This run uses the IHP SG13G2 PDK with a modified .lib file. The gates' delay, capacitance and power values were changed, so the results differ from those of the original IHP SG13G2. The other PDK files (.lef, .gds, wire RC) are unchanged.

`src/rtl/exe_ctrl_pkg.sv`:
```
// Package: exe_ctrl_pkg
// Shared types for the execute-stage hazard controller.
//   fwd_sel_e    : forwarding source (register file, ALU_res_MEM, result_WB)
//   mc_state_e   : multi-cycle sequencer state
//   stage_tag_t  : per-stage destination tag {valid, wb_en, is_load, dest}
//   tag_writes() : "this stage will write the register a consumer reads"
package exe_ctrl_pkg;

    // Tag destination field is sized for the widest supported register
    // index; narrower indices are zero-extended on entry.
    localparam int unsigned TAG_DEST_W = 8;

    typedef enum logic [1:0] {
        FWD_REG = 2'd0,
        FWD_MEM = 2'd1,
        FWD_WB  = 2'd2
    } fwd_sel_e;

    typedef enum logic {
        IDLE = 1'b0,
        BUSY = 1'b1
    } mc_state_e;

    typedef struct packed {
        logic                  valid;
        logic                  wb_en;
        logic                  is_load;
        logic [TAG_DEST_W-1:0] dest;
    } stage_tag_t;

    localparam stage_tag_t TAG_BUBBLE = '0;

    // A stage produces a source operand when it holds a valid, writing
    // instruction whose destination equals a source that is really read.
    // Register 0 never matches when it is hardwired.
    function automatic logic tag_writes(input stage_tag_t            t,
                                        input logic [TAG_DEST_W-1:0] src,
                                        input logic                  used,
                                        input logic                  zero_reg);
        return t.valid & t.wb_en & used & (t.dest == src) &
               ~(zero_reg & (src == '0));
    endfunction

endpackage

```
`src/rtl/exe_fwd_cmp.sv`:
```
// Module: exe_fwd_cmp
// Forwarding comparator for one source operand of the EXE instruction.
// MEM has priority over WB (youngest producer wins).
// Ports:
//   src      in  TAG_DEST_W  source register (zero-extended)
//   used     in  1           source is actually read
//   mem_tag  in  stage_tag_t MEM stage tag
//   wb_tag   in  stage_tag_t WB stage tag
//   sel      out fwd_sel_e   forwarding select
module exe_fwd_cmp
    import exe_ctrl_pkg::*;
#(
    parameter int unsigned ZERO_REG = 1
) (
    input  logic [TAG_DEST_W-1:0] src,
    input  logic                  used,
    input  stage_tag_t            mem_tag,
    input  stage_tag_t            wb_tag,
    output fwd_sel_e              sel
);

    localparam logic ZR = (ZERO_REG != 0);

    always_comb begin
        sel = FWD_REG;
        if (tag_writes(mem_tag, src, used, ZR)) begin
            sel = FWD_MEM;
        end else if (tag_writes(wb_tag, src, used, ZR)) begin
            sel = FWD_WB;
        end
    end

endmodule

```
`src/rtl/exe_hazard_ctrl.sv`:
```
// Module: exe_hazard_ctrl
// Execute-stage sequencer: tracks EXE/MEM/WB destination tags, drives the
// operand/store forwarding selects, load-use and multi-cycle stalls, and
// EXE bubbles/holds.
// Configuration macro: EXE_FORWARDING_EN
//   defined   : MEM/WB forwarding plus a one-cycle load-use stall
//   undefined : selects tied to 0; stall while any in-flight writer
//               (EXE/MEM/WB) targets a used ID source
// Ports:
//   clk, rst_n                       clock, async active-low reset
//   id_valid, id_src1/2/st, id_use1/2/st, id_dest, id_wb_en,
//   id_is_load, id_is_multi          decoded ID instruction
//   flush                            squash ID instruction and EXE slot
//   val1_sel, val2_sel, st_val_sel   forwarding selects for the EXE op
//   stall                            freeze PC and IF/ID
//   exe_bubble                       load a NOP into ID/EXE
//   exe_hold                         hold ID/EXE (multi-cycle op)
module exe_hazard_ctrl
    import exe_ctrl_pkg::*;
#(
    parameter int unsigned REG_ADDR_W = 5,
    parameter int unsigned SEL_W      = 2,
    parameter int unsigned MULTI_LAT  = 4,
    parameter int unsigned ZERO_REG   = 1
) (
    input  logic                  clk,
    input  logic                  rst_n,
    input  logic                  id_valid,
    input  logic [REG_ADDR_W-1:0] id_src1,
    input  logic [REG_ADDR_W-1:0] id_src2,
    input  logic [REG_ADDR_W-1:0] id_src_st,
    input  logic                  id_use1,
    input  logic                  id_use2,
    input  logic                  id_use_st,
    input  logic [REG_ADDR_W-1:0] id_dest,
    input  logic                  id_wb_en,
    input  logic                  id_is_load,
    input  logic                  id_is_multi,
    input  logic                  flush,
    output logic [SEL_W-1:0]      val1_sel,
    output logic [SEL_W-1:0]      val2_sel,
    output logic [SEL_W-1:0]      st_val_sel,
    output logic                  stall,
    output logic                  exe_bubble,
    output logic                  exe_hold
);

    localparam int unsigned      CNT_W   = $clog2(MULTI_LAT);
    localparam logic [CNT_W-1:0] CNT_ONE = CNT_W'(1);
    localparam logic [CNT_W-1:0] CNT_END = CNT_W'(MULTI_LAT - 1);
    localparam logic             ZR      = (ZERO_REG != 0);

    stage_tag_t            exe_q, mem_q, wb_q, id_tag;
    mc_state_e             state_q, state_d;
    logic [CNT_W-1:0]      cnt_q, cnt_d;
    logic                  busy, hazard, issue;
    logic [TAG_DEST_W-1:0] src1_x, src2_x, srcst_x;

    assign src1_x  = TAG_DEST_W'(id_src1);
    assign src2_x  = TAG_DEST_W'(id_src2);
    assign srcst_x = TAG_DEST_W'(id_src_st);
    assign id_tag  = '{valid: 1'b1, wb_en: id_wb_en, is_load: id_is_load,
                       dest: TAG_DEST_W'(id_dest)};

    always_comb begin
        logic rd_exe, rd_mem, rd_wb;
        rd_exe = tag_writes(exe_q, src1_x, id_use1, ZR) |
                 tag_writes(exe_q, src2_x, id_use2, ZR) |
                 tag_writes(exe_q, srcst_x, id_use_st, ZR);
        rd_mem = tag_writes(mem_q, src1_x, id_use1, ZR) |
                 tag_writes(mem_q, src2_x, id_use2, ZR) |
                 tag_writes(mem_q, srcst_x, id_use_st, ZR);
        rd_wb  = tag_writes(wb_q, src1_x, id_use1, ZR) |
                 tag_writes(wb_q, src2_x, id_use2, ZR) |
                 tag_writes(wb_q, srcst_x, id_use_st, ZR);
`ifdef EXE_FORWARDING_EN
        hazard = id_valid & exe_q.is_load & rd_exe;
`else
        hazard = id_valid & (rd_exe | rd_mem | rd_wb);
`endif
    end

    assign issue = id_valid & ~stall & ~flush;

    // Multi-cycle sequencer: state register
    always_ff @(posedge clk or negedge rst_n) begin
        if (!rst_n) begin
            state_q <= IDLE;
            cnt_q   <= '0;
        end else begin
            state_q <= state_d;
            cnt_q   <= cnt_d;
        end
    end

    // Next state: entry is decided while the op is still in ID, so the
    // final un-held EXE cycle of a multi op never re-arms the sequencer.
    always_comb begin
        state_d = state_q;
        cnt_d   = cnt_q;
        if (flush) begin
            state_d = IDLE;
            cnt_d   = '0;
        end else if (state_q == BUSY) begin
            if (cnt_q == CNT_END) begin
                state_d = IDLE;
                cnt_d   = '0;
            end else begin
                cnt_d = cnt_q + CNT_ONE;
            end
        end else if (issue && id_is_multi) begin
            state_d = BUSY;
            cnt_d   = CNT_ONE;
        end
    end

    // Outputs: flush dominates; BUSY governs over a pending load-use.
    always_comb begin
        busy       = (state_q == BUSY);
        exe_hold   = busy & ~flush;
        stall      = ~flush & (busy | hazard);
        exe_bubble = flush | (~busy & hazard);
    end

    // MEM takes a bubble on every BUSY cycle, including one that is
    // flushed: the squashed multi op must never reach writeback.
    always_ff @(posedge clk or negedge rst_n) begin
        if (!rst_n) begin
            exe_q <= TAG_BUBBLE;
            mem_q <= TAG_BUBBLE;
            wb_q  <= TAG_BUBBLE;
        end else begin
            wb_q  <= mem_q;
            mem_q <= busy ? TAG_BUBBLE : exe_q;
            if (!exe_hold) begin
                exe_q <= issue ? id_tag : TAG_BUBBLE;
            end
        end
    end

`ifdef EXE_FORWARDING_EN
    logic [TAG_DEST_W-1:0] exe_src1, exe_src2, exe_srcst;
    logic                  exe_use1, exe_use2, exe_usest;
    fwd_sel_e              live1, live2, livest;
    fwd_sel_e              held1, held2, heldst;
    fwd_sel_e              out1, out2, outst;
    logic                  sel_frozen;

    always_ff @(posedge clk or negedge rst_n) begin
        if (!rst_n) begin
            exe_src1  <= '0;
            exe_src2  <= '0;
            exe_srcst <= '0;
            exe_use1  <= 1'b0;
            exe_use2  <= 1'b0;
            exe_usest <= 1'b0;
        end else if (!exe_hold) begin
            exe_src1  <= src1_x;
            exe_src2  <= src2_x;
            exe_srcst <= srcst_x;
            exe_use1  <= issue & id_use1;
            exe_use2  <= issue & id_use2;
            exe_usest <= issue & id_use_st;
        end
    end

    exe_fwd_cmp #(.ZERO_REG(ZERO_REG)) u_fwd_src1 (
        .src(exe_src1), .used(exe_use1), .mem_tag(mem_q), .wb_tag(wb_q), .sel(live1)
    );
    exe_fwd_cmp #(.ZERO_REG(ZERO_REG)) u_fwd_src2 (
        .src(exe_src2), .used(exe_use2), .mem_tag(mem_q), .wb_tag(wb_q), .sel(live2)
    );
    exe_fwd_cmp #(.ZERO_REG(ZERO_REG)) u_fwd_src_st (
        .src(exe_srcst), .used(exe_usest), .mem_tag(mem_q), .wb_tag(wb_q), .sel(livest)
    );

    // First BUSY cycle shows the live selects; later BUSY cycles replay
    // them because the producers drain out of MEM/WB during the hold.
    assign sel_frozen = busy && (cnt_q != CNT_ONE);
    assign out1  = sel_frozen ? held1  : live1;
    assign out2  = sel_frozen ? held2  : live2;
    assign outst = sel_frozen ? heldst : livest;

    always_ff @(posedge clk or negedge rst_n) begin
        if (!rst_n) begin
            held1  <= FWD_REG;
            held2  <= FWD_REG;
            heldst <= FWD_REG;
        end else begin
            held1  <= out1;
            held2  <= out2;
            heldst <= outst;
        end
    end

    assign val1_sel   = SEL_W'(out1);
    assign val2_sel   = SEL_W'(out2);
    assign st_val_sel = SEL_W'(outst);
`else
    assign val1_sel   = '0;
    assign val2_sel   = '0;
    assign st_val_sel = '0;
`endif

endmodule

```
`config.mk`:
```
export PLATFORM = ihp-sg13g2
export DESIGN_NAME = exe_hazard_ctrl
export DESIGN_NICKNAME = d
export VERILOG_FILES = /design/src/rtl/exe_ctrl_pkg.sv /design/src/rtl/exe_fwd_cmp.sv /design/src/rtl/exe_hazard_ctrl.sv
export SDC_FILE = /design/constraint.sdc
export NUM_CORES = 1
export LEC_CHECK = 0
export BUFFER_PORTS_ARGS = -buffer_cell sg13g2_buf_2
export CAP_MARGIN = 20
export CELL_PAD_IN_SITES_DETAIL_PLACEMENT = 0
export CELL_PAD_IN_SITES_GLOBAL_PLACEMENT = 1
export CORE_UTILIZATION = 43
export CTS_CLUSTER_SIZE = 4
export DETAILED_ROUTE_END_ITERATION = 6
export LIB_FILES = /design/modified/sg13g2_stdcell_typ_1p20V_25C.lib
export MAX_ROUTING_LAYER = Metal4
export PLACE_DENSITY_LB_ADDON = 0.1
export SYNTH_ARGS = -nofsm -noshare
export SYNTH_HDL_FRONTEND = slang
export SYNTH_SLANG_ARGS = --single-unit
```
`constraint.sdc`:
```
create_clock -name clk -period 1.91 [get_ports clk]
set_input_delay 0.2865 -clock clk [delete_from_list [all_inputs] [get_ports clk]]
set_output_delay 0.2865 -clock clk [all_outputs]
set_load 0.05 [all_outputs]
```
`ihp-sg13g2_excerpts/config.mk`:
```
# Some lines of ihp-sg13g2/config.mk
# The design's config.mk overrides what is set with ?=.
export DONT_USE_CELLS += \
sg13g2_lgcp_1 \
sg13g2_sighold \
sg13g2_slgcp_1 \
sg13g2_dfrbp_2
export IO_PLACER_V ?= Metal2
export IO_PLACER_H ?= Metal3
export CORE_MARGIN ?= 17.5
export PLACE_DENSITY ?= 0.65
export MIN_ROUTING_LAYER    ?= Metal2
export MAX_ROUTING_LAYER    ?= Metal5
```
`ihp-sg13g2_excerpts/tech.lef`:
```
# Some lines of ihp-sg13g2/lef/sg13g2_tech.lef
LAYER Metal2
  TYPE ROUTING ;
  DIRECTION VERTICAL ;
  PITCH 0.48 ;
  WIDTH 0.20 ;
END Metal2
LAYER Metal3
  TYPE ROUTING ;
  DIRECTION HORIZONTAL ;
  PITCH 0.42 ;
  WIDTH 0.20 ;
END Metal3
LAYER Metal4
  TYPE ROUTING ;
  DIRECTION VERTICAL ;
  PITCH 0.48 ;
  WIDTH 0.20 ;
END Metal4
LAYER Metal5
  TYPE ROUTING ;
  DIRECTION HORIZONTAL ;
  PITCH 0.42 ;
  WIDTH 0.20 ;
END Metal5
# Some lines of ihp-sg13g2/lef/sg13g2_stdcell.lef
SITE CoreSite
  CLASS CORE ;
  SIZE 0.48 BY 3.78 ;
END CoreSite
```
`ihp-sg13g2_excerpts/setRC.tcl`:
```
# Some lines of ihp-sg13g2/setRC.tcl
# kohm/um and pF/um, for estimates until the routed wires are extracted.
set_layer_rc -layer Metal2 -resistance 2.53519E-03 -capacitance 1.69121E-04
set_layer_rc -layer Metal3 -resistance 1.54329E-03 -capacitance 1.82832E-04
set_layer_rc -layer Metal4 -resistance 6.31424E-04 -capacitance 1.66454E-04
set_layer_rc -layer Metal5 -resistance 6.84051E-04 -capacitance 8.57431E-05
set_wire_rc -signal -resistance 2.07259E-03 -capacitance 1.73072E-04
set_wire_rc -clock -resistance 2.48603E-03 -capacitance 1.44812E-04
```
`ihp-sg13g2_excerpts/modified/cells.lib`:
```
/* Modified .lib (not the original IHP SG13G2 values) */
/* Excerpt of the modified library that the flow read. Cells: for some kinds of gate, the type with
   the most total area after synthesis of run 1. It also covers part of the worst setup path after
   layout of run 1. Delay tables are given for some arcs of that path, cut to the rows and columns
   near its slews and loads. Of an arc's conditions, only those that set its delay on the path are
   kept. The other tables are samples, cut to their first index points. Everything else is left out.
   */
/* /design/modified/sg13g2_stdcell_typ_1p20V_25C.lib (modified) */
library (sg13g2_stdcell_typ_1p20V_25C) {
  delay_model : table_lookup;
  capacitive_load_unit (1,pf);
  leakage_power_unit : "1pW";
  time_unit : "1ns";
  voltage_unit : "1V";
  input_threshold_pct_fall : 50;
  input_threshold_pct_rise : 50;
  nom_voltage : 1.2;
  output_threshold_pct_fall : 50;
  output_threshold_pct_rise : 50;
  slew_lower_threshold_pct_fall : 20;
  slew_lower_threshold_pct_rise : 20;
  slew_upper_threshold_pct_fall : 80;
  slew_upper_threshold_pct_rise : 80;
  power_lut_template (POWER_7x7ds1) {
    variable_1 : input_transition_time;
    variable_2 : total_output_net_capacitance;
  }
  lu_table_template (TIMING_DELAY_7x7ds1) {
    variable_1 : input_net_transition;
    variable_2 : total_output_net_capacitance;
  }
  power_lut_template (passive_POWER_7x1ds1) {
    variable_1 : input_transition_time;
  }
  cell (sg13g2_a21o_1) {
    area : 12.7008;
    cell_leakage_power : 381.493;
    pin (X) {
      direction : "output";
      function : "((A1*A2)+B1)";
    }
    pin (A1) {
      direction : "input";
      capacitance : 0.00293499;
    }
    pin (A2) {
      direction : "input";
      capacitance : 0.00303193;
    }
    pin (B1) {
      direction : "input";
      capacitance : 0.00284216;
    }
  }
  cell (sg13g2_a21oi_2) {
    area : 14.5152;
    pin (Y) {
      direction : "output";
      function : "!((A1*A2)+B1)";
      timing () {
        related_pin : "B1";
        timing_sense : negative_unate;
        timing_type : combinational;
        when : "(A1 * !A2)";
        cell_fall (TIMING_DELAY_7x7ds1) {
          index_1 ("0.0966, 0.174, 0.3294, 0.6408");
          index_2 ("0.001, 0.0468");
          values ( \
            "0.0457764, 0.139186", \
            "0.0577609, 0.179083", \
            "0.072247, 0.238755", \
            "0.0916181, 0.326411" \
          );
        }
      }
    }
    pin (A1) {
      direction : "input";
      capacitance : 0.00627808;
    }
    pin (A2) {
      direction : "input";
      capacitance : 0.0065667;
    }
    pin (B1) {
      direction : "input";
      capacitance : 0.00609132;
    }
  }
  cell (sg13g2_and2_1) {
    area : 9.072;
    cell_leakage_power : 176.141;
    pin (X) {
      direction : "output";
      function : "(A*B)";
      timing () {
        related_pin : "A";
        timing_sense : positive_unate;
        timing_type : combinational;
        cell_rise (TIMING_DELAY_7x7ds1) {
          index_1 ("0.0186, 0.0966, 0.174");
          index_2 ("0.001, 0.0234");
          values ( \
            "0.108065, 0.220184", \
            "0.160534, 0.274239", \
            "0.194966, 0.310018" \
          );
        }
      }
    }
    pin (A) {
      direction : "input";
      capacitance : 0.00282224;
    }
    pin (B) {
      direction : "input";
      capacitance : 0.00281509;
    }
  }
  cell (sg13g2_buf_1) {
    area : 7.2576;
    cell_leakage_power : 227.253;
    pin (X) {
      direction : "output";
      function : "A";
      timing () {
        related_pin : "A";
        timing_sense : positive_unate;
        timing_type : combinational;
        cell_fall (TIMING_DELAY_7x7ds1) {
          index_1 ("0.0186, 0.0966, 0.174");
          index_2 ("0.001, 0.0234, 0.039");
          values ( \
            "0.0516443, 0.105733, 0.139919", \
            "0.0837717, 0.139293, 0.173543", \
            "0.103313, 0.160195, 0.194552" \
          );
        }
      }
    }
    pin (A) {
      direction : "input";
      capacitance : 0.00242183;
    }
  }
  cell (sg13g2_buf_8) {
    area : 23.5872;
    pin (X) {
      direction : "output";
      function : "A";
      timing () {
        related_pin : "A";
        timing_sense : positive_unate;
        timing_type : combinational;
        cell_fall (TIMING_DELAY_7x7ds1) {
          index_1 ("0.0186, 0.0966, 0.174");
          index_2 ("0.001, 0.1872, 0.312");
          values ( \
            "0.06178, 0.126012, 0.161016", \
            "0.098194, 0.163612, 0.198674", \
            "0.122438, 0.189977, 0.225054" \
          );
        }
      }
    }
    pin (A) {
      direction : "input";
      capacitance : 0.00916538;
    }
  }
  cell (sg13g2_dfrbpq_1) {
    area : 48.9888;
    cell_leakage_power : 658.566;
    pin (Q) {
      direction : "output";
      function : "IQ";
      timing () {
        related_pin : "CLK";
        timing_sense : non_unate;
        timing_type : rising_edge;
        cell_rise (TIMING_DELAY_7x7ds1) {
          index_1 ("0.0186, 0.0966, 0.174");
          index_2 ("0.001, 0.0234");
          values ( \
            "0.201642, 0.285807", \
            "0.250109, 0.335016", \
            "0.283222, 0.367973" \
          );
        }
      }
    }
    pin (CLK) {
      direction : "input";
      capacitance : 0.00315744;
      internal_power () {
        rise_power (passive_POWER_7x1ds1) {
          index_1 ("0.0186, 0.0966, 0.174");
          values ( \
            "0.0178958, 0.01727, 0.0173128" \
          );
        }
      }
    }
    pin (D) {
      direction : "input";
      capacitance : 0.00161837;
    }
    pin (RESET_B) {
      direction : "input";
      capacitance : 0.00579879;
    }
    ff (IQ,IQN) {
      clear : "RESET_B'";
      clocked_on : "CLK";
      next_state : "D";
    }
  }
  cell (sg13g2_inv_1) {
    area : 5.4432;
    cell_leakage_power : 111.516;
    pin (Y) {
      direction : "output";
      function : "!(A)";
      timing () {
        related_pin : "A";
        timing_sense : negative_unate;
        timing_type : combinational;
        cell_rise (TIMING_DELAY_7x7ds1) {
          index_1 ("0.0186, 0.0966, 0.174");
          index_2 ("0.001, 0.0234");
          values ( \
            "0.0187139, 0.0772562", \
            "0.0362484, 0.115915", \
            "0.045008, 0.146537" \
          );
        }
      }
    }
    pin (A) {
      direction : "input";
      capacitance : 0.00324022;
    }
  }
  cell (sg13g2_nand2_1) {
    area : 7.2576;
    cell_leakage_power : 99.1196;
    pin (Y) {
      direction : "output";
      function : "!(A*B)";
      timing () {
        related_pin : "A";
        timing_sense : negative_unate;
        timing_type : combinational;
        cell_fall (TIMING_DELAY_7x7ds1) {
          index_1 ("0.0966, 0.174");
          index_2 ("0.001, 0.0234");
          values ( \
            "0.0571657, 0.178847", \
            "0.0710345, 0.217294" \
          );
        }
      }
    }
    pin (A) {
      direction : "input";
      capacitance : 0.00277049;
    }
    pin (B) {
      direction : "input";
      capacitance : 0.002859;
    }
  }
  cell (sg13g2_nor4_1) {
    area : 10.8864;
    cell_leakage_power : 151.638;
    pin (Y) {
      direction : "output";
      function : "!(A+B+C+D)";
      timing () {
        related_pin : "A";
        timing_sense : negative_unate;
        timing_type : combinational;
        cell_rise (TIMING_DELAY_7x7ds1) {
          index_1 ("0.0186, 0.0966");
          index_2 ("0.001, 0.0234");
          values ( \
            "0.134409, 0.443818", \
            "0.163747, 0.474061" \
          );
        }
      }
      internal_power () {
        related_pin : "D";
        rise_power (POWER_7x7ds1) {
          index_1 ("0.0186, 0.0966, 0.174");
          index_2 ("0.001, 0.0234, 0.039");
          values ( \
            "0.00511006, 0.00554524, 0.00552864", \
            "0.00487042, 0.00521734, 0.00526082", \
            "0.00501345, 0.00511995, 0.0051682" \
          );
        }
      }
    }
    pin (A) {
      direction : "input";
      capacitance : 0.00286728;
    }
    pin (B) {
      direction : "input";
      capacitance : 0.00288288;
    }
    pin (C) {
      direction : "input";
      capacitance : 0.00285344;
    }
    pin (D) {
      direction : "input";
      capacitance : 0.00271929;
    }
  }
  cell (sg13g2_o21ai_1) {
    area : 9.072;
    cell_leakage_power : 307.735;
    pin (Y) {
      direction : "output";
      function : "!((A1+A2)*B1)";
      timing () {
        related_pin : "A2";
        timing_sense : negative_unate;
        timing_type : combinational;
        cell_rise (TIMING_DELAY_7x7ds1) {
          index_1 ("0.0186, 0.0966");
          index_2 ("0.001, 0.0234, 0.039");
          values ( \
            "0.0964983, 0.357001, 0.534164", \
            "0.145031, 0.415787, 0.593531" \
          );
        }
      }
    }
    pin (A1) {
      direction : "input";
      capacitance : 0.00370871;
    }
    pin (A2) {
      direction : "input";
      capacitance : 0.00367466;
    }
    pin (B1) {
      direction : "input";
      capacitance : 0.00353059;
    }
  }
  cell (sg13g2_or4_1) {
    area : 14.5152;
    cell_leakage_power : 255.665;
    pin (X) {
      direction : "output";
      function : "(A+B+C+D)";
      timing () {
        related_pin : "A";
        timing_sense : positive_unate;
        timing_type : combinational;
        cell_fall (TIMING_DELAY_7x7ds1) {
          index_1 ("0.0186, 0.0966");
          index_2 ("0.001, 0.0234");
          values ( \
            "0.307436, 0.450932", \
            "0.350641, 0.494102" \
          );
        }
      }
    }
    pin (A) {
      direction : "input";
      capacitance : 0.00346772;
    }
    pin (B) {
      direction : "input";
      capacitance : 0.00334618;
    }
    pin (C) {
      direction : "input";
      capacitance : 0.00330228;
    }
    pin (D) {
      direction : "input";
      capacitance : 0.00319227;
    }
  }
  cell (sg13g2_tielo) {
    area : 7.2576;
    cell_leakage_power : 115.696;
    pin (L_LO) {
      direction : "output";
      function : "0";
    }
  }
  cell (sg13g2_xor2_1) {
    area : 14.5152;
    cell_leakage_power : 297.555;
    pin (X) {
      direction : "output";
      function : "(A^B)";
      timing () {
        related_pin : "A";
        timing_sense : non_unate;
        timing_type : combinational;
        cell_rise (TIMING_DELAY_7x7ds1) {
          index_1 ("0.0186, 0.0966");
          index_2 ("0.001, 0.0234, 0.039");
          values ( \
            "0.0687097, 0.22308, 0.328809", \
            "0.102187, 0.261807, 0.36788" \
          );
        }
      }
      internal_power () {
        related_pin : "B";
        rise_power (POWER_7x7ds1) {
          index_1 ("0.0186, 0.0966");
          index_2 ("0.001, 0.0234");
          values ( \
            "0.00838635, 0.0078922", \
            "0.00756391, 0.0074984" \
          );
        }
      }
    }
    pin (A) {
      direction : "input";
      capacitance : 0.0053431;
    }
    pin (B) {
      direction : "input";
      capacitance : 0.00477612;
    }
  }
}
```
The following results are with the modified .lib, not the original.
Word level (Yosys, flattened, before mapping)
Index checks and enable logic that the tools add are counted.

Bitwise operators: 52. Muxes and demuxes: 10. Reductions and logical operators: 5. Add/subtract/negate cells: 1. Equal/unequal tests: 10.

Operator list (number): $eq A8 B5 Y1 (9); $and A1 B1 Y1 (36); $logic_not A8 Y1 (3); $mux W11 (2); $or A1 B1 Y1 (10); $mux W2 (4); $not A1 Y1 (6); $mux W1 (4); $reduce_bool A3 Y1 (1); $add A2 B1 Y2 const B (1); $eq A2 B2 Y1 const B (1); $logic_and A1 B1 Y1 (1).

Output and inout port bits: 9. Logic and storage cells: 90. Input port bits: 30. Bits in registers: 34.

Depth between registers and ports, before layout
Gate-level depths: netlist of run 1.

Depth in word-level cells: 18. Mapped depth: 6. Gate-level depth less buffers: 6.

Worst setup path before layout of run 1
No wires, ideal clock.

Kind: flip-flop to output port. Start point: reg exe_q[1] in the netlist's numbering. End point: out stall. Data arrival time: 1.556 ns. Buffers on the path: 0. Setup slack: 0.067 ns. Required time: 1.623 ns. Stages on the path, launching flop included: 7. Cell sequence: dfrbpq_1 xor2_1 nor4_1 nand4_1 a21oi_2 nor4_1 nor3_1.

Cells in the longest elaborated chain, start to end: 10. Elaborated cells on any way between the ends: 16. Those cells by class: 3 x eq/ne; 13 x bitwise.

Ends and longest elaborated chain: from (decl) (RTL line exe_hazard_ctrl.sv:53) `stage_tag_t exe_q, mem_q, wb_q, id_tag;`; from (signal assigned) (RTL line exe_hazard_ctrl.sv:136) `exe_q <= issue ? id_tag : TAG_BUBBLE;`; $eq A8 B5 Y1 (RTL line exe_ctrl_pkg.sv:40) `return t.valid & t.wb_en & used & (t.dest == src) &`; $and A1 B1 Y1 (2 in a row) (RTL line exe_ctrl_pkg.sv:40); $or A1 B1 Y1 (RTL line exe_hazard_ctrl.sv:67) `rd_exe = tag_writes(exe_q, src1_x, id_use1, ZR) |`; $or A1 B1 Y1 (*) (RTL line exe_hazard_ctrl.sv:68) `tag_writes(exe_q, src2_x, id_use2, ZR) |`; $or A1 B1 Y1 (*) (2 in a row) (RTL line exe_hazard_ctrl.sv:79) `hazard = id_valid & (rd_exe | rd_mem | rd_wb);`; $and A1 B1 Y1 (*) (RTL line exe_hazard_ctrl.sv:79); $or A1 B1 Y1 (*) (RTL line exe_hazard_ctrl.sv:121) `stall = ~flush & (busy | hazard);`; $and A1 B1 Y1 (*) (RTL line exe_hazard_ctrl.sv:121); to (decl) (RTL line exe_hazard_ctrl.sv:43) `output logic stall,`.

Mark *: on every way between the ends. The rest lies on a longest branch, timed or not.

Worst setup path in the final report of run 1
Start point: in id_src_st[2]. End point: out exe_bubble.

Cells in the longest elaborated chain, start to end: 9. Elaborated cells on any way between the ends: 19. Those cells by class: 3 x eq/ne; 15 x bitwise; 1 x reduce/logical.

Ends and longest elaborated chain: from (decl) (RTL line exe_hazard_ctrl.sv:31) `input logic [REG_ADDR_W-1:0] id_src_st,`; $eq A8 B5 Y1 / $logic_not A8 Y1 (equally long branches) (RTL line exe_ctrl_pkg.sv:40, exe_ctrl_pkg.sv:41); $and A1 B1 Y1 / $not A1 Y1 (equally long branches) (RTL line exe_ctrl_pkg.sv:40, exe_ctrl_pkg.sv:41); $and A1 B1 Y1 (RTL line exe_ctrl_pkg.sv:40); $or A1 B1 Y1 (on tied branches) (RTL line exe_hazard_ctrl.sv:68, exe_hazard_ctrl.sv:71); $or A1 B1 Y1 (RTL line exe_hazard_ctrl.sv:79); $or A1 B1 Y1 (*) (RTL line exe_hazard_ctrl.sv:79); $and A1 B1 Y1 (*) (RTL line exe_hazard_ctrl.sv:79); $and A1 B1 Y1 (*) (RTL line exe_hazard_ctrl.sv:122) `exe_bubble = flush | (~busy & hazard);`; $or A1 B1 Y1 (*) (RTL line exe_hazard_ctrl.sv:122); to (decl) (RTL line exe_hazard_ctrl.sv:44) `output logic exe_bubble,`.

Marks and branches as above.

Cells and area after synthesis of run 1, for the excerpt's cell types
Instances and area: dfrbpq_1 (number 24, area of all instances 1175.7 um^2); xor2_1 (number 43, area of all instances 624.2 um^2); nor4_1 (number 11, area of all instances 119.8 um^2); a21o_1 (number 9, area of all instances 114.3 um^2); buf_1 (number 8, area of all instances 58.1 um^2); and2_1 (number 6, area of all instances 54.4 um^2); nand2_1 (number 7, area of all instances 50.8 um^2); o21ai_1 (number 5, area of all instances 45.4 um^2); a21oi_2 (number 3, area of all instances 43.5 um^2); or4_1 (number 3, area of all instances 43.5 um^2); tielo (number 1, area of all instances 7.3 um^2); inv_1 (number 1, area of all instances 5.4 um^2); types not in the excerpt (8) (number 32, area of all instances 319.2 um^2); total (number 153, area of all instances 2661.6 um^2).

Worst setup path after layout of run 1, arc by arc
Loads are pin plus wire capacitance. Wire resistance can move a delay away from a plain table lookup.

Kind: input port to output port. Arrival at the input port: 0.2865 ns.

Arc by arc: buf_2 (pins A->X, edge in and out fall->fall, input wire delay 0.0000 ns, input slew 0.0001 ns, fanout 4, load 0.0292 pF, arc delay 0.0880 ns, arrival at the output 0.3745 ns); or4_1 (pins A->X, edge in and out fall->fall, input wire delay 0.0004 ns, input slew 0.0549 ns, fanout 1, load 0.0078 pF, arc delay 0.3707 ns, arrival at the output 0.7457 ns); o21ai_1 (pins A2->Y, edge in and out fall->rise, input wire delay 0.0001 ns, input slew 0.0912 ns, fanout 1, load 0.0072 pF, arc delay 0.2160 ns, arrival at the output 0.9618 ns); a21oi_2 (pins B1->Y, edge in and out rise->fall, input wire delay 0.0000 ns, input slew 0.1891 ns, fanout 4, load 0.0164 pF, arc delay 0.1014 ns, arrival at the output 1.0632 ns); buf_1 (pins A->X, edge in and out fall->fall, input wire delay 0.0002 ns, input slew 0.0980 ns, fanout 1, load 0.0045 pF, arc delay 0.0927 ns, arrival at the output 1.1561 ns); o21ai_1 (pins A2->Y, edge in and out fall->rise, input wire delay 0.0000 ns, input slew 0.0256 ns, fanout 1, load 0.0042 pF, arc delay 0.1378 ns, arrival at the output 1.2940 ns); nand2_1 (pins A->Y, edge in and out rise->fall, input wire delay 0.0000 ns, input slew 0.1371 ns, fanout 1, load 0.0096 pF, arc delay 0.1161 ns, arrival at the output 1.4102 ns); buf_8 (pins A->X, edge in and out fall->fall, input wire delay 0.0000 ns, input slew 0.0896 ns, fanout 1, load 0.0525 pF, arc delay 0.1127 ns, arrival at the output 1.5229 ns).

Data arrival time: 1.5236 ns. Required time: 1.6235 ns. Setup slack: 0.0999 ns.

The following results are with the modified .lib, not the original.
==> flow_summary.json, run 1 <==
{
  "p_switching_uw": 216,
  "total_power_mw": 1.66,
  "drv_cap": 0,
  "p_per_area_nw_per_um2": 517,
  "grt_pass1_vias": 1251,
  "antenna_found_initial": 0,
  "firstDrtPassIters": 4,
  "place_area_um2": 2970,
  "tritoncts": "done",
  "synth_cells": 153,
  "antenna_cells": 0,
  "synthToLayoutAreaGrowth_pct": 20.9,
  "fin_crit_ps": 1810,
  "overflow": 0,
  "root_buffer": "buf_4",
  "cts_max_path_buffers": 2,
  "row_count": 20,
  "drive_above_1_share": 0.290,
  "grt_util_all_layers": 0.0825,
  "place_ws_ps": 120,
  "cpMaxStageDelayCell": "or4_1",
  "yosysWarnings": 1,
  "crit_start": "id_src_st[2]",
  "slew_violations": 0,
  "clk_latency_ps": 190,
  "core_area_um2": 5910,
  "intPower_mw": 1.45,
  "initial_core_util": 0.450,
  "finalHoldViolCount": 0,
  "yosys.area.top_type_share": 0.442,
  "chipWidth_um": 114,
  "finalNonFillerCells": 200,
  "start_kind": "input pin",
  "fin_hold_ws_ps": 272,
  "ioPinCount": 39,
  "clk_pin_slew_worst_paths_ps": 50,
  "pwr-share-clk": 0.176,
  "vias": 1167,
  "drt_iter0_markers": 70,
  "p_seq_frac": 0.713,
  "grt_max_degree": 9,
  "hold_class": "flop to flop",
  "place_hpwl_mm": 4.31,
  "cp_top_family": "simple AND/OR/NAND/NOR gates",
  "gp_congestion": 0.585,
  "required_ps": 1620,
  "drv_fanout": 0,
  "yosysTopAreaCell": "dfrbpq_1",
  "period_share": 0.948,
  "avgSynthCellArea_um2": 17.4,
  "cts_sinks": 24,
  "leakagePower_nw": 356,
  "clock_skew_ps": 5.16,
  "critical_path_arrival_ps": 1520,
  "slowest_delay_ps": 370,
  "switching_share": 0.130,
  "cts_made_buffers": 5,
  "die_area_um2": 12900,
  "numPlacedInstances": 188,
  "fin_setup_tns_ps": 0,
  "vias_per_cell": 5.84,
  "ir_worst_vdd_v": 0.00513,
  "stdcell_area_um2": 3220,
  "final_cell_mix": "xor2_1 (43), buf_2 (29), dfrbpq_1 (14), buf_1 (14), dfrbpq_2 (10)",
  "cp.buffers_inverters": 3,
  "routedWlPerCell_um": 26.3,
  "finalSetupViolations": 0,
  "synth-seq-cells": 24,
  "final_common_cell": "xor2_1",
  "hold_start": "mem_q[9]",
  "criticalPathCategory": "input pin to output pin",
  "taps": 0,
  "pwr-share-comb": 0.111,
  "htree_levels": 2,
  "synth_area_um2": 2660,
  "worst_slack_ps": 99.9,
  "fmax_ghz": 0.552,
  "synthTopCellsByArea": "dfrbpq_1 (44%), xor2_1 (23%), nor4_1 (4.5%), a21o_1 (4.3%), nor2b_1 (3.1%)",
  "routed_wl_mm": 5.25,
  "cp_cell_sequence": "buf_2, or4_1, o21ai_1, a21oi_2, buf_1, o21ai_1, nand2_1, buf_8",
  "yosysSeqAreaShare": 0.442,
  "grt_first_pass_wirelength_mm": 8.14,
  "post-route-util": 0.544,
  "tightest_slew_ps": 265,
  "synth.distinct_cells": 20,
  "postRouteAntennaNets": 0,
  "crit_path_frequent_cell": "o21ai_1",
  "final_nets": 232,
  "drc": 0,
  "status": "finished clean",
  "slew_headroom": 0.894,
  "endpoint_kind": "output pin",
  "r2r_start": "wb_q[0]",
  "io_buffer_count": 31,
  "path_max_fanout": 4,
  "die_h_um": 114
}
==> power by group through the flow <==
| stage | combinational, mW | clock, mW | sequential [mW] |
|---|---|---|---|
| 4_1_cts | 0.170 | 0.299 | 1.18 |
| 5_1_grt | 0.197 | 0.319 | 1.19 |
| 6_report | 0.184 | 0.293 | 1.19 |
| 3_3_place_gp | 0.165 | 0 | 1.19 |
| 3_5_place_dp | 0.170 | 0 | 1.19 |
| 2_1_floorplan | 0.105 | 0 | 1.19 |
==> final timing paths <==
kind | endpoint | slack, ps | cells after the start
setup reg to reg | exe_q[3] | 240 | 8
setup / recovery | exe_bubble | 100 | 8
min in group asynchronous | busy | 370 | 1
hold reg to reg | wb_q[9] | 270 | 0
max in group asynchronous | wb_q[1] | 1230 | 2
hold / removal | wb_q[9] | 270 | 0
==> sequential cells by signal, indices dropped and copies added, names as in the netlist <==
name / cells
exe_q: 7
mem_q: 7
busy: 1
cnt_q: 2
wb_q: 7
==> synth_stat cells (all sizes together) <==
cell type / number
a21o: 9
tielo: 1
xor2: 43
nor3: 1
inv: 1
nor2: 9
or4: 3
nand2: 7
a22oi: 3
nand4: 3
and2: 6
nor2b: 9
a21oi: 5
dfrbpq: 24
o21ai: 5
xnor2: 4
nor4: 12
buf: 8
==> final cells by class <==
cell class / instances / area [µm²]
fillers: 330 / 2700
repair buffers: 45 / 403
tie cells: 6 / 43.5
clock buffers: 5 / 72.6
flip-flops and latches: 24 / 1190
multi-input cells: 119 / 1500
inverters: 1 / 5.44
==> cells by family (layout without fill, tap and decap cells) <==
logic type	count (synthesis)	after routing	share of synthesized area
compound gates	22	22	0.0954
xor+xnor	47	47	0.256
buf+inv	9	51	0.0239
flops	24	24	0.442
other cells	1	6	0.00273
simple gates	50	50	0.180
==> timing repair <==
item	in CTS	in global routing
pin swaps	1	11
hold endpoints to repair	0	0
resized for setup	1	20
hold buffers	0	0
setup endpoints to repair	1	2
setup buffers	1	6
==> per-layer routing <==
layer | part of all wire | vias to the layer above | wire length [µm] | global-route usage
Metal5 | 0 | - | 0 | -
Metal1 | - | 628 | - | -
Metal4 | 0.012 | 0 | 62 | 0
Metal2 | 0.53 | 523 | 2800 | 0.148
Metal3 | 0.45 | 16 | 2390 | 0.0956
Power figures use the tool's default switching activity.
==> run 2: changes to the inputs <==
Settings changed: CAP_MARGIN 20 to unset.
Clock period 1.91 ns to 1.9 ns, I/O delays scaled along.
The following results are with the modified .lib, not the original.
==> flow_summary.json, run 2 (synthesis gave the netlist of run 1 again) <==
{
  "cts_max_path_buffers": 2,
  "endpoint_kind": "output pin",
  "slew_headroom": 0.888,
  "antenna_found_initial": 0,
  "die_h_um": 114,
  "crit_start": "exe_q[0]",
  "ir_worst_vdd_v": 0.00549,
  "drc": 0,
  "ioPinCount": 39,
  "antenna_cells": 0,
  "slowest_delay_ps": 280,
  "clk_latency_ps": 190,
  "p_per_area_nw_per_um2": 516,
  "firstDrtPassIters": 4,
  "taps": 0,
  "use_metal3": 0.0902,
  "synthToLayoutAreaGrowth_pct": 21.4,
  "reg2reg_depth": 8,
  "grt.busiest_layer": "Metal2",
  "cp_cell_sequence": "buf_1, xor2_1, nor4_2, nand4_1, a21oi_2, buf_1, a21oi_1, nand2_1, buf_4",
  "routed_wl_mm": 5.46,
  "path_max_fanout": 5,
  "cts_hold_buf": 0,
  "fin_crit_ps": 1840,
  "place_hpwl_mm": 4.30,
  "place_area_um2": 2970,
  "tightest_slew_ps": 281,
  "vias_per_cell": 5.84,
  "finalNonFillerCells": 203,
  "numPlacedInstances": 188,
  "grt_util_all_layers": 0.0822,
  "die_area_um2": 12900,
  "switching_share": 0.130,
  "postRouteAntennaNets": 0,
  "root_buffer": "buf_4",
  "fin_setup_tns_ps": 0,
  "grt_first_pass_wirelength_mm": 8.07,
  "drive_above_1_share": 0.266,
  "crit_path_frequent_cell": "buf_1",
  "leakagePower_nw": 355,
  "clock_skew_ps": 7.88,
  "vias": 1185,
  "required_ps": 1620,
  "final_common_cell": "xor2_1",
  "drt_iter0_markers": 67,
  "p_switching_uw": 217,
  "rsz0062_at_grt": "yes",
  "pwr-share-clk": 0.175,
  "status": "finished clean",
  "cpMaxStageDelayCell": "dfrbpq_2",
  "grt_use_metal2": 0.152,
  "hold_start": "mem_q[10]",
  "finalHoldViolCount": 0,
  "metal4_usage": 0.00225,
  "cts_sinks": 24,
  "cts_made_buffers": 5,
  "slew_violations": 0,
  "htree_levels": 2,
  "tritoncts": "done",
  "stdcell_area_um2": 3230,
  "drv_fanout": 0,
  "hold_class": "flop to flop",
  "routedWlPerCell_um": 26.9,
  "row_count": 20,
  "reg.largest.list": "exe_q (7), mem_q (7), wb_q (7)",
  "clk_pin_slew_worst_paths_ps": 50,
  "grt_max_degree": 9,
  "final_nets": 235,
  "pwr-share-comb": 0.112,
  "io_buffer_count": 31,
  "gp_congestion": 0.585,
  "period_share": 0.969,
  "start_kind": "flop",
  "chipWidth_um": 114,
  "finalSetupViolations": 0,
  "fmax_ghz": 0.543,
  "intPower_mw": 1.45,
  "final_cell_mix": "xor2_1 (43), buf_2 (29), dfrbpq_1 (19)",
  "hold_path_depth": 0,
  "critical_path_arrival_ps": 1560,
  "initial_core_util": 0.450,
  "criticalPathCategory": "flop to output pin",
  "p_seq_frac": 0.713,
  "grt_pass1_vias": 1282,
  "r2r_start": "wb_q[2]",
  "core_area_um2": 5910,
  "overflow": 0,
  "drv_cap": 0
}
[run 2: final cells by class]
type | count | area, µm²
multi-input combinational | 119 | 1510
fill | 327 | 2680
clock buffer | 5 | 72.6
inverter | 1 | 5.44
sequential | 24 | 1180
tie | 6 | 43.5
timing repair buffer | 48 | 415
[run 2: repair_timing]
action	in CTS	in global routing
pin swaps	4	9
gates resized for setup	4	12
endpoints found under the hold margin	0	0
setup buffers	5	5
endpoints found under the setup margin	1	2
[run 2: final timing paths]
kind | to | slack, ps
max | exe_bubble | 60
min | wb_q[10] | 270
max reg2reg | exe_q[3] | 250
min reg2reg | wb_q[10] | 270
max in group asynchronous | wb_q[0] | 1020
min in group asynchronous | exe_q[4] | 380
[run 2: worst max-delay path: cells and delay by family, from the launching register on]
family | cells | cell delay (ps)
AO/OA/AOI/OAI | 2 | 230
XOR/XNOR | 1 | 130
buffers and inverters | 3 | 330
flip-flops | 1 | 280
AND/OR/NAND/NOR | 3 | 410
[run 2: per-layer routing]
layer / share of wire / wire [µm] / vias to the layer above
Metal3: 0.43 / 2360 / 19
Metal4: 0.022 / 119 / 0
Metal5: 0 / 0 / -
Metal1: - / - / 631
Metal2: 0.55 / 2980 / 535
[run 2: per-stage QoR]
stage                      util  power [mW]  hold WS (ps)  worst slack [ps]
after floorplan               -        1.30           252              58.7
after global placement    0.502        1.37           254               153
after detailed placement  0.502        1.37           256               119
after CTS                 0.523        1.66           271              1.03
after global routing      0.546        1.71           278             -56.0
final                     0.546        1.67           270              58.7
[run 2: power by group through the flow]
stage          sequential [mW]  clock (mW)  combinational [mW]
6_report                  1.19       0.292               0.188
2_1_floorplan             1.19           0               0.105
3_3_place_gp              1.20           0               0.166
4_1_cts                   1.19       0.298               0.172
3_5_place_dp              1.20           0               0.170
5_1_grt                   1.19       0.321               0.200
==> run 3: changes to the inputs <==
Settings changed: BUFFER_PORTS_ARGS -buffer_cell sg13g2_buf_2 to unset, CORE_UTILIZATION 43 to 49, DONT_BUFFER_PORTS set to 1.
The following results are with the modified .lib, not the original.
==> flow_summary.json, run 3 (synthesis gave the netlist of run 1 again) <==
{
  "status": "finished clean",
  "final_common_cell": "xor2_1",
  "io_buffer_count": 0,
  "place_hpwl_mm": 3.95,
  "finalSetupViolations": 0,
  "grt_first_pass_wirelength_mm": 7.58,
  "cts_sinks": 24,
  "p_seq_frac": 0.736,
  "pwr-share-comb": 0.082,
  "period_share": 0.954,
  "grt_max_degree": 25,
  "routedWlPerCell_um": 29.6,
  "reg.largest.list": "exe_q (7), mem_q (7), wb_q (7)",
  "cts_made_buffers": 5,
  "die_h_um": 109,
  "final_nets": 203,
  "overflow": 0,
  "core_area_um2": 5270,
  "root_buffer": "buf_4",
  "drv_fanout": 0,
  "finalHoldViolCount": 0,
  "p_switching_uw": 193,
  "synthToLayoutAreaGrowth_pct": 11.0,
  "clock_skew_ps": 6.21,
  "row_count": 19,
  "slew_headroom": 0.915,
  "vias_per_cell": 6.20,
  "fmax_ghz": 0.552,
  "total_power_mw": 1.62,
  "taps": 0,
  "intPower_mw": 1.42,
  "criticalPathCategory": "flop to output pin",
  "cts_max_path_buffers": 2,
  "initial_core_util": 0.505,
  "die_area_um2": 11800,
  "path_max_fanout": 5,
  "clk_latency_ps": 190,
  "drv_cap": 0,
  "tritoncts": "done",
  "ir_worst_vdd_v": 0.00430,
  "drc": 0,
  "final_cell_mix": "xor2_1 (43), dfrbpq_1 (18), buf_1 (14)",
  "leakagePower_nw": 297,
  "clk_pin_slew_worst_paths_ps": 50,
  "htree_levels": 2,
  "worst-r2r-setup-slack_ps": 200,
  "antenna_cells": 0,
  "start_kind": "flop",
  "pwr-share-clk": 0.182,
  "vias": 1061,
  "switching_share": 0.119,
  "ioPinCount": 39,
  "endpoint_kind": "output pin",
  "hold_class": "input pin to async pin",
  "critical_path_arrival_ps": 1530,
  "antenna_found_initial": 0,
  "p_per_area_nw_per_um2": 547,
  "grt_pass1_vias": 1082,
  "fin_hold_ws_ps": 213,
  "tightest_slew_ps": 214,
  "chipWidth_um": 109,
  "fin_crit_ps": 1810,
  "gp_congestion": 0.619,
  "fin_setup_tns_ps": 0,
  "drive_above_1_share": 0.158,
  "postRouteAntennaNets": 0,
  "drt_iter0_markers": 110,
  "firstDrtPassIters": 4,
  "grt_util_all_layers": 0.0842,
  "routed_wl_mm": 5.06,
  "slew_violations": 0,
  "required_ps": 1620
}
==> run 3: what timing repair did <==
item	in CTS	in global routing
gates resized for setup	5	13
setup buffers	3	5
hold buffers	0	0
setup endpoints to repair	1	2
pin swaps	4	11
==> run 3: metal layers <==
layer,wire [µm],GRT usage,vias up
Metal2,2820,0.156,483
Metal5,0,-,-
Metal4,39,0,0
Metal3,2200,0.0934,11
Metal1,-,-,567
==> run 3: worst max-delay path: stages, from the launching register on <==
cell and delay, ps:
dfrbpq_2 290, xor2_1 150, nor4_2 180, nand4_1 180, a21oi_2 170, nor4_2 80
nor3_2 130, buf_4 150
==> run 3: power by group through the flow <==
stage	clock, mW	sequential, mW	combinational [mW]
finish	0.294	1.19	0.133
global route	0.318	1.19	0.144
CTS	0.299	1.19	0.118
detailed placement	0	1.20	0.117
global placement	0	1.20	0.114
floorplan	0	1.19	0.105
==> run 3: worst paths after layout <==
kind / start / end / depth (start not counted)
setup / recovery: exe_q[1] / stall / 7
hold / removal: rst_n / cnt_q[1] / 0
setup reg to reg: wb_q[2] / exe_q[0] / 9
hold reg to reg: mem_q[9] / wb_q[9] / 0
max in group asynchronous: rst_n / mem_q[9] / 0
min in group clk: id_wb_en / exe_q[9] / 1
==> run 3: per-stage QoR <==
stage                     worst slack [ps]   util  cells  cell area (µm²)
after floorplan                       58.7      -    158             2700
after global placement                 184  0.512    158             2700
after detailed placement               108  0.512    158             2700
after CTS                             4.04  0.532    166             2810
after global routing                 -36.1  0.560    171             2950
final                                 87.8  0.560    171             2950
==> run 3: final cells by class <==
type / count / area, µm²
Multi-Input combinational cell: 119 / 1520
Inverter: 1 / 5.44
Sequential cell: 24 / 1190
Fill cell: 302 / 2320
Timing Repair Buffer: 16 / 125
Clock buffer: 5 / 72.6
Tie cell: 6 / 43.5
